$ cat src/rtl/load_store_unit.sv
// Memory stage after the ALU: issues one req/ack data access per start,
// formats byte/half/word data and holds busy until the done pulse.
//
// Ports: clk, rst_n (async, active-low); start/is_store/funct3/addr/wdata
// from execute; busy/done/rdata/fault to the pipeline; mem_* to data memory.
module load_store_unit #(
  parameter int TIMEOUT = 16
) (
  input  logic        clk,
  input  logic        rst_n,
  input  logic        start,
  input  logic        is_store,
  input  logic [2:0]  funct3,
  input  logic [31:0] addr,
  input  logic [31:0] wdata,
  output logic        busy,
  output logic        done,
  output logic [31:0] rdata,
  output logic [1:0]  fault,
  output logic        mem_req,
  output logic        mem_we,
  output logic [31:0] mem_addr,
  output logic [3:0]  mem_be,
  output logic [31:0] mem_wdata,
  input  logic [31:0] mem_rdata,
  input  logic        mem_ack
);

  localparam int CW = $clog2(TIMEOUT + 1);

  typedef enum logic [1:0] {
    S_IDLE,
    S_REQ,
    S_DONE
  } state_t;

  state_t r_state;
  state_t w_next;

  logic          r_store;
  logic [2:0]    r_f3;
  logic [1:0]    r_off;
  logic [CW-1:0] r_cnt;
  logic          r_we;
  logic [31:0]   r_maddr;
  logic [3:0]    r_be;
  logic [31:0]   r_wd;
  logic [31:0]   r_rdata;
  logic [1:0]    r_fault;

  logic          w_legal;
  logic          w_misal;
  logic          w_ok;
  logic          w_tmo;
  logic [3:0]    w_be;
  logic [31:0]   w_wd;
  logic [31:0]   w_sh;
  logic [31:0]   w_ld;

  // Request-side decode straight from the execute inputs.
  always_comb begin
    w_legal = 1'b0;
    case (funct3)
      3'b000, 3'b001, 3'b010: w_legal = 1'b1;
      3'b100, 3'b101:         w_legal = ~is_store;
      default:                w_legal = 1'b0;
    endcase
    w_misal = 1'b0;
    w_be    = 4'b1111;
    w_wd    = wdata;
    case (funct3[1:0])
      2'b00: begin
        w_be = 4'b0001 << addr[1:0];
        w_wd = {4{wdata[7:0]}};
      end
      2'b01: begin
        w_misal = addr[0];
        w_be    = 4'b0011 << {addr[1], 1'b0};
        w_wd    = {2{wdata[15:0]}};
      end
      default: begin
        w_misal = |addr[1:0];
      end
    endcase
  end

  assign w_ok  = w_legal & ~w_misal;
  assign w_tmo = (r_cnt == CW'(TIMEOUT - 1));

  // Lane select: aligned halves have r_off[0]=0, so a byte shift covers both.
  always_comb begin
    w_sh = mem_rdata >> {r_off, 3'b000};
    case (r_f3)
      3'b000:  w_ld = {{24{w_sh[7]}}, w_sh[7:0]};
      3'b001:  w_ld = {{16{w_sh[15]}}, w_sh[15:0]};
      3'b100:  w_ld = {24'h0, w_sh[7:0]};
      3'b101:  w_ld = {16'h0, w_sh[15:0]};
      default: w_ld = mem_rdata;
    endcase
  end

  always_ff @(posedge clk or negedge rst_n) begin
    if (!rst_n) r_state <= S_IDLE;
    else        r_state <= w_next;
  end

  always_comb begin
    w_next = r_state;
    case (r_state)
      S_IDLE: if (start) w_next = w_ok ? S_REQ : S_DONE;
      S_REQ:  if (mem_ack || w_tmo) w_next = S_DONE;
      S_DONE: w_next = S_IDLE;
      default: w_next = S_IDLE;
    endcase
  end

  always_ff @(posedge clk or negedge rst_n) begin
    if (!rst_n) begin
      r_store <= 1'b0;
      r_f3    <= 3'b0;
      r_off   <= 2'b0;
      r_cnt   <= '0;
      r_we    <= 1'b0;
      r_maddr <= 32'h0;
      r_be    <= 4'h0;
      r_wd    <= 32'h0;
      r_rdata <= 32'h0;
      r_fault <= 2'b00;
    end else begin
      case (r_state)
        S_IDLE: begin
          if (start) begin
            r_store <= is_store;
            r_f3    <= funct3;
            r_off   <= addr[1:0];
            r_cnt   <= '0;
            // Memory port only moves for accesses that will be issued.
            if (w_ok) begin
              r_we    <= is_store;
              r_maddr <= {addr[31:2], 2'b00};
              r_be    <= w_be;
              r_wd    <= w_wd;
            end else begin
              r_rdata <= 32'h0;
              r_fault <= w_legal ? 2'b01 : 2'b10;
            end
          end
        end
        S_REQ: begin
          if (r_cnt != CW'(TIMEOUT)) r_cnt <= r_cnt + 1'b1;
          if (mem_ack) begin
            r_rdata <= r_store ? 32'h0 : w_ld;
            r_fault <= 2'b00;
          end else if (w_tmo) begin
            r_rdata <= 32'h0;
            r_fault <= 2'b11;
          end
        end
        default: ;
      endcase
    end
  end

  assign busy      = (r_state != S_IDLE);
  assign done      = (r_state == S_DONE);
  assign mem_req   = (r_state == S_REQ);
  assign mem_we    = r_we;
  assign mem_addr  = r_maddr;
  assign mem_be    = r_be;
  assign mem_wdata = r_wd;
  assign rdata     = r_rdata;
  assign fault     = r_fault;

endmodule
$ cat config.mk
export PLATFORM = asap7
export DESIGN_NAME = load_store_unit
export DESIGN_NICKNAME = d
export VERILOG_FILES = /design/src/rtl/load_store_unit.sv
export SDC_FILE = /design/constraint.sdc
export NUM_CORES = 1
export LEC_CHECK = 0
export BUFFER_PORTS_ARGS = -buffer_cell BUFx2_ASAP7_75t_R
export CORE_MARGIN = 1.2
export CORE_UTILIZATION = 54
export CORNER = TC
export CTS_BUF_LIST = BUFx4_ASAP7_75t_R BUFx8_ASAP7_75t_R
export DETAILED_ROUTE_END_ITERATION = 8
export MAX_ROUTING_LAYER = M5
export PLACE_DENSITY = 0.85
export SYNTH_ARGS = -nofsm -noshare
export SYNTH_HDL_FRONTEND = slang
export SYNTH_SLANG_ARGS = --single-unit
export TNS_END_PERCENT = 10
$ cat constraint.sdc
# times in ps, capacitances in fF
create_clock -name clk -period 390 [get_ports clk]
set_clock_uncertainty 5 [all_clocks]
set_input_delay 78 -clock clk [delete_from_list [all_inputs] [get_ports clk]]
set_output_delay 78 -clock clk [all_outputs]
set_load 5 [all_outputs]
==> Word-level counts from Yosys, hierarchy flattened <==
Cells that the tools add are included.
{ "op_classes": {"bitwise": 3, "n_eq_ne": 17, "shift": 3, "add_sub_neg": 1, "n_mux": 24, "reduce_logical": 15} }
{ "op_table": {"columns": ["operator", "n"], "rows": [
  ["$mux 32", 5],
  ["$pmux 32 s2", 2],
  ["$pmux 32 s4", 1],
  ["$shr 32x5->16", 1],
  ["$mux 2", 8],
  ["$eq 3x3->1 const B", 4],
  ["$mux 5", 2],
  ["$pmux 5 s2", 1],
  ["$pmux 2 s2", 2],
  ["$pmux 4 s2", 1],
  ["$eq 3x1->1 const B", 2],
  ["$logic_not 3->1", 2],
  ["$reduce_and 3->1", 2],
  ["$add 5x1->5 const B", 1],
  ["$eq 5x4->1 const B", 1],
  ["$ne 5x5->1 const B", 1],
  ["$eq 2x1->1 const B", 2],
  ["$logic_not 2->1", 2],
  ["$ne 2x1->1 const B", 2],
  ["$ne 2x2->1 const B", 2],
  ["$pmux 1 s2", 2],
  ["$reduce_and 2->1", 2],
  ["$reduce_and 4->1", 1],
  ["$reduce_bool 2->1", 2],
  ["10 further kinds", 12]
]} }
{ "word_totals": {"word_cells": 74, "out_inout_bits": 106, "in_bits": 104, "register_bits": 114} }

==> Depth between registers and ports, before layout <==
Gate-level depths: netlist (run 1).
{ "depth": {"word_depth": 7, "mapped_depth": 7, "ltp_nobuf": 6} }

==> Worst setup path before layout (run 1) <==
No wires, ideal clock.
{ "synth_path": {"path_type": "reg2reg", "from": "register r_state[0]", "to": "register r_rdata[11], in the netlist rdata[11]", "setup_time_ps": 19.6, "n_path_buf": 2, "required_time_ps": 365.4, "path_stages_with_launch": 8, "setup_slack_ps": 107.3, "arrival_time_ps": 258.2, "synth_period_minus_slack_ps": 282.7, "path_cell_list": "DFFASRHQNx1 -> INVx2 -> AND4x1 -> BUFx3 -> AND2x2 -> BUFx2 -> AO32x1 -> AO21x1"} }
{ "synth_via": {"elab_chain_len": 3, "elab_cells_between_ends": 8, "classes_between": "eq/ne (4); mux (1); reduce/logical (3)"} }
{ "synth_lines": {"columns": ["item", "line", "source"], "rows": [
  ["from (decl)", "37", "state_t r_state;"],
  ["from (signal assigned)", "104", "else r_state <= w_next;"],
  ["$eq 2x1->1 or $logic_not 2->1 (tied branches)", "130", "case (r_state)"],
  ["$ne 3x1->1 (no line), or another cell as far along", null, null],
  ["$reduce_and 4->1 (no line)", null, null],
  ["to (signal assigned)", "152", "r_rdata <= r_store ? 32'h0 : w_ld;"],
  ["to (decl)", "48", "logic [31:0] r_rdata;"]
]} }
Parallel ways exist; a longest one is shown, timed or not.
A chain may end at the register's enable or synchronous reset.

==> Worst setup path after layout (run 1) <==
{ "layout_path": {"from": "register r_state[1]", "to": "output mem_req"} }
{ "layout_via": {"elab_chain_len": 1} }
{ "layout_lines": {"columns": ["item", "line", "source"], "rows": [
  ["$eq 2x1->1", "166", "assign mem_req = (r_state == S_REQ);"],
  ["to (decl)", "20", "output logic mem_req,"]
]} }
Every way passes these cells.

==> flow_summary_export.csv, run 1 <==
group,metric,value,unit
outcome,status,"finished, final reports clean",
clock_tree,cts_hold_buf,0,
worst_setup_path,path_buf_inv,2,
global_routing,grt_max_degree,69,
flow_run,maxCapViolations,0,
route,routedWlPerCell,2.09,um
worst_setup_path,critPathKind,"reg2out",
place,dp_slack,67.2,ps
final_layout,most-common-layout-cells,"206 x BUFx2, 118 x INVx1, 114 x DFFASRHQNx1, 114 x TIEHIx1, 99 x AO21x1",
power,p_per_area,13000,nW/um^2
worst_setup_path,endpoint_kind,"output port",
route,via_per_inst,6.82,
worst_setup_path,worstPathCellList,"NAND2x1 > INVx1 > BUFx2",
sta,fmax,2.67,GHz
worst_setup_path,cp-startpoint,"r_state[1]$_DFFE_PN0P_",
place,io_buffers,207,
route,dr.first_iter.drc_count,341,
clock_tree,cts_resized,0,
final_layout,n_antenna_cell,0,
synth,avgSynthCellArea,0.141,um^2
sta,relSlewSlack,40.9,%
floorplanning,core,157,um^2
worst_setup_path,worstPathMaxFanout,8,
route,antenna_left,0,
power,power,1.46,mW
clock_tree,cts_buffer_depth,2,
worst_setup_path,cp_slowest_cell,"DFFASRHQNx1",
clock_tree,cts_buffers,17,
sta,grt_setup_unrepaired,"no",
worst_hold_path,hold_path.class,"in2async",
sta,hold_viol,0,
sta,setup_slack,15.8,ps
sta,finalSetupViolCount,0,
worst_setup_path,worstPathRequired,307,ps
route,drc,0,
final_layout,final_common_cell,"BUFx2",
sta,finalCritPeriodShare,95.9,%
worst_setup_path,r2r-start,"r_cnt[1]$_DFFE_PN0P_",
worst_setup_path,path_delay_family,"flip-flops",
sta,tightest_slew,189,ps
route,dr.pass1.iters,4,
global_routing,grt_usage,15.1,%
place,place_hpwl,1660,um
floorplanning,die_w,15.1,um
final_layout,regArea,43.2,um^2
sta,slew_viol_final,0,
sta,post-route-min-period,374,ps
final_layout,drive_gt1_share,42.4,%
route,wl,2160,um
route,via_count,7062,
final_layout,fillCellCount,824,
synth,synthArstFlopShare,100,%
final_layout,layout.cells.non_filler,1035,
place,dp_cells,1003,
global_routing,overflow,0,
synth,synth-main-ff-cell,"DFFASRHQNx1",
global_routing,grt_pass1_wl,3320,um
synth,yosysWarnings,1,
sta,finalSetupTns,0,ps
synth,ys_ff_latch,114,
clock_tree,cts_root_buffer,"BUFx4",
clock_tree,clk_pin_slew,15,ps
global_routing,grt_pass1_vias,6517,
sta,hold_ws,8.07,ps
floorplanning,die_area,227,um^2
worst_setup_path,cp-start-kind,"flip-flop",
clock_tree,postCtsSetupBuffers,0,
worst_setup_path,worstPathArrival,291,ps
clock_tree,htree_levels,4,
place,place_congestion,0.636,
power,total_leakage_power,81.7,nW
final_layout,area_growth,29.2,%
clock_tree,clock-sinks,114,
worst_setup_path,cp_slowest_stage_delay,90,ps
power,ir_drop,3800,uV
clock_tree,cts_tree,"done",
synth,yosysUniqueCellTypes,35,
floorplanning,pin_count,210,
floorplanning,initial_utilization,55.4,%
synth,ys_seq_area_share,49.7,%
floorplanning,die_h,15.1,um
floorplanning,row_count,46,
final_layout,multiInputGateArea,34.9,um^2
final_layout,fin_nets,1034,
clock_tree,clk_latency,78,ps
synth,synth_area,86.9,um^2
synth,syn_inst,615,
per-stage QoR:
| stage | utilization [%] | cell area [um^2] |
|---|---|---|
| after detailed placement | 68.6 | 108 |
| after CTS | 71.5 | 112 |
| after global placement | 68.6 | 108 |
| after global routing | 71.5 | 112 |
| after floorplan | - | 91.9 |
| final | 71.5 | 112 |
worst reg2reg max path, stage by stage, from the launching register on:
cell,delay [ps]
DFFASRHQNx1,79
OR4x1,54
OR2x2,30
AO221x1,58
BUFx6f,42
AO221x2,47
sequential cells by signal, summed over array words and instances, names as in the netlist:
signal and flops:
fault 2, mem_addr 30, mem_be 4, mem_wdata 32
mem_we 1, r_cnt 5, r_f3 3, r_off 2
r_state 2, r_store 1, rdata 32
final timing paths:
kind / end / cells after the start / slack, ps
min in group clk: r_f3[2]$_DFFE_PN0P_ / 2 / 18
worst max register to register: rdata[27]$_DFFE_PN0P_ / 5 / 68
worst max-delay path: mem_req / 3 / 16
max in group asynchronous: rdata[8]$_DFFE_PN0P_ / 2 / 231
worst min-delay path: rdata[5]$_DFFE_PN0P_ / 1 / 8
worst min register to register: rdata[15]$_DFFE_PN0P_ / 1 / 52
Yosys cell counts (2+ instances only):
| cell type | number | area [um^2] |
|---|---|---|
| OA21x2 | 11 | 1.12 |
| NOR2x1 | 9 | 0.787 |
| OA22x2 | 6 | 0.875 |
| OR3x1 | 5 | 0.437 |
| AO21x1 | 99 | 8.66 |
| OR2x4 | 2 | 0.233 |
| AND4x1 | 2 | 0.204 |
| NAND2x1 | 19 | 1.66 |
| OA211x2 | 33 | 3.85 |
| AO221x2 | 6 | 0.962 |
| BUFx3 | 7 | 0.612 |
| BUFx6f | 5 | 0.729 |
| DFFASRHQNx1 | 114 | 43.2 |
| INVx2 | 3 | 0.175 |
| AO221x1 | 18 | 2.62 |
| OR2x2 | 12 | 1.05 |
| AO32x1 | 7 | 0.816 |
| BUFx2 | 25 | 1.82 |
| AO211x2 | 2 | 0.467 |
| AND2x2 | 63 | 5.51 |
| INVx1 | 118 | 5.16 |
| OAI21x1 | 6 | 0.700 |
| AND3x1 | 7 | 0.612 |
| AOI21x1 | 18 | 2.10 |
| AO22x2 | 8 | 1.17 |
power breakdown:
group	total [mW]	internal, mW	switching, mW	leakage [nW]
combinational	0.630	0.248	0.381	57.1
sequential	0.497	0.437	0.0601	18.7
clock	0.338	0.197	0.141	5.92
total	1.46	0.882	0.582	81.7
layer usage:
metal,wire length [um],share of wire [%],vias to the layer above,GRT usage [%]
M7,0,0,-,-
M6,0,0,0,-
M5,162,7.5,0,5.85
M4,290,13,149,4.40
M3,989,46,634,21.6
M2,719,33,3715,25.4
M1,-,-,2564,-
cell type report:
type / instances / share of cell area [%]
tie cells: 116 / 4.52
inverters: 121 / 4.75
well taps: 92 / 2.39
multi-input cells: 340 / 31.1
clock inverters: 9 / 0.572
clock buffers: 23 / 3.46
repair buffers: 220 / 14.7
flip-flops and latches: 114 / 38.5
kinds of logic (layout without fill, tap and decap cells):
logic type | after synthesis | after routing | share of synthesized area (%)
compound gates | 219 | 219 | 27.8
buf+inv | 159 | 373 | 9.99
flops | 114 | 114 | 49.7
other cells | 2 | 116 | 0.101
simple gates | 121 | 121 | 12.3
(Power assumes the default switching activity.)
==> run 2: changes to the inputs <==
- CORE_UTILIZATION: 54 -> 30
- PLACE_DENSITY: 0.85 -> 0.54
==> run 2 against run 1 <==
  * Total power increased by 0.63%
  * Sequential share of layout area decreased by 0.62 points
  * Non-clock buffer count increased by 3
  * Combinational power about the same
  * Hold slack got worse by 5.4 ps
  * Wire length increased by 11%
  * Clock power increased by 3%
  * Cell area increased by 1.6%
  * Sequential cell count unchanged
  * Die area increased by 66%
  * First-iteration DRC count decreased by 47%
  * Critical path depth increased by 1
  * Largest cell class unchanged
==> flow_summary_export.csv, run 2 (synthesis gave the netlist of run 1 again) <==
group,metric,value,unit
outcome,status,"finished, final reports clean",
sta,tightest_slew,202,ps
place,io_buffers,207,
route,route.m3.wl,1090,um
global_routing,grt_pass1_vias,6416,
clock_tree,clk_latency,80,ps
final_layout,drive_gt1_share,42.6,%
sta,finalSetupTns,0,ps
route,drc,0,
final_layout,n_antenna_cell,0,
worst_setup_path,endpoint_kind,"output port",
flow_run,maxCapViolations,0,
final_layout,layout.cells.non_filler,1070,
place,place_congestion,0.580,
sta,fmax,2.66,GHz
floorplanning,die_h,19.4,um
power,switching_share,41.8,%
final_layout,utilization,40.2,%
power,p_per_area,12900,nW/um^2
route,dr.pass1.iters,5,
sta,post-route-min-period,376,ps
global_routing,grt_max_degree,54,
worst_hold_path,hold_path.class,"in2async",
power,power,1.47,mW
sta,slew_viol_final,0,
clock_tree,cts_buffers,17,
floorplanning,core,284,um^2
floorplanning,row_count,62,
clock_tree,cts_buffer_depth,2,
route,wirelength_m2,931,um
route,via_per_inst,6.50,
final_layout,fillCellCount,1529,
power,ir_drop,4140,uV
worst_setup_path,cp-start-kind,"flip-flop",
floorplanning,pin_count,210,
sta,hold_ws,2.66,ps
clock_tree,clock-sinks,114,
final_layout,final_common_cell,"BUFx2",
route,dr.first_iter.drc_count,181,
clock_tree,htree_levels,4,
power,clock_power_share,23.6,%
floorplanning,initial_utilization,30.6,%
route,wl,2410,um
global_routing,grt_pass1_wl,3620,um
worst_setup_path,critPathKind,"reg2out",
clock_tree,cts_hold_buf,0,
route,routedWlPerCell,2.25,um
floorplanning,die_area,377,um^2
power,p_int,0.858,mW
floorplanning,die_w,19.4,um
sta,relSlewSlack,36.8,%
worst_setup_path,worstPathMaxFanout,6,
worst_setup_path,worstPathRequired,307,ps
final_layout,fin_nets,1037,
sta,hold_viol,0,
sta,finalCritPeriodShare,96.5,%
worst_setup_path,r2r_slack,62,ps
final_layout,area_growth,31.3,%
worst_setup_path,worstPathArrival,293,ps
clock_tree,cts_tree,"done",
clock_tree,cts_resized,0,
clock_tree,cts_root_buffer,"BUFx4",
global_routing,grt_usage,9.98,%
sta,finalSetupViolCount,0,
place,place_hpwl,1790,um
clock_tree,clk_pin_slew,19,ps
power,switchingPower,0.616,mW
route,via_count,6953,
route,wl_m4,249,um
route,antenna_left,0,
power,total_leakage_power,81.7,nW
power,sequentialPowerShare,33.5,%
place,dp_cells,1034,
power,combinationalPowerShare,42.8,%
global_routing,overflow,0,
final_layout,most-common-layout-cells,"206 x BUFx2, 118 x INVx1, 114 x DFFASRHQNx1, 114 x TIEHIx1, 99 x AO21x1",
[run 2: cell types whose count changed in the layout (fill, tap and decap cells not counted), moves of 3 or more]
cell and change:
INVx6 +4, INVx2 -4, BUFx8 -4, BUFx3 +6
CKINVDCx5p33 +3
[run 2: path summary, 6_finish.rpt]
check | from | to | cells after the start
hold / removal | rst_n | rdata[20]$_DFFE_PN0P_ | 1
max in group asynchronous | rst_n | mem_be[1]$_DFFE_PN0P_ | 2
setup reg to reg | r_off[0]$_DFFE_PN0P_ | rdata[28]$_DFFE_PN0P_ | 5
min in group clk | funct3[2] | r_f3[2]$_DFFE_PN0P_ | 2
setup / recovery | r_state[0]$_DFFE_PN0P_ | mem_req | 4
hold reg to reg | mem_wdata[19]$_DFFE_PN0P_ | mem_wdata[19]$_DFFE_PN0P_ | 1
[run 2: routing by layer]
metal	part of all wire [%]	up-vias	track usage [%]
M1	-	2570	-
M2	39	3800	17.1
M3	45	456	14.2
M4	10	127	3.56
M5	5.5	0	3.00
M6	0	0	-
M7	0	-	-
[run 2: area by class of cell]
type	count	area (um^2)	share of cell area [%]
inverters	121	5.34	4.68
flip-flops and latches	114	43.2	37.9
repair buffers	223	16.6	14.5
well taps	124	3.62	3.17
clock inverters	14	2.32	2.03
multi-input cells	340	34.9	30.6
tie cells	116	5.07	4.45
clock buffers	18	3.08	2.70
[run 2: per-stage QoR]
stage / area, um^2 / setup slack (ps)
final: 114 / 13.6
after global routing: 114 / -0.0912
after CTS: 114 / 4.89
after detailed placement: 108 / 51.2
after global placement: 108 / 51.9
after floorplan: 91.9 / 107
[run 2: critical path, cell delays in order, from the launching register on]
cell,delay (ps)
DFFASRHQNx1,77
INVx2,27
NAND2x1,34
INVx1,36
BUFx2,39
[run 2: timing repair]
| action | in CTS | in global routing |
|---|---|---|
| setup endpoints to repair | 0 | 1 |
| setup buffers | 0 | 4 |
| endpoints found under the hold margin | 0 | 0 |
[run 2: power by group through the flow]
stage | sequential (mW) | clock, mW | combinational, mW
floorplan | 0.488 | 0 | 0.471
global placement | 0.501 | 0 | 0.632
detailed placement | 0.501 | 0 | 0.632
CTS | 0.495 | 0.352 | 0.633
global route | 0.501 | 0.367 | 0.661
finish | 0.494 | 0.348 | 0.631
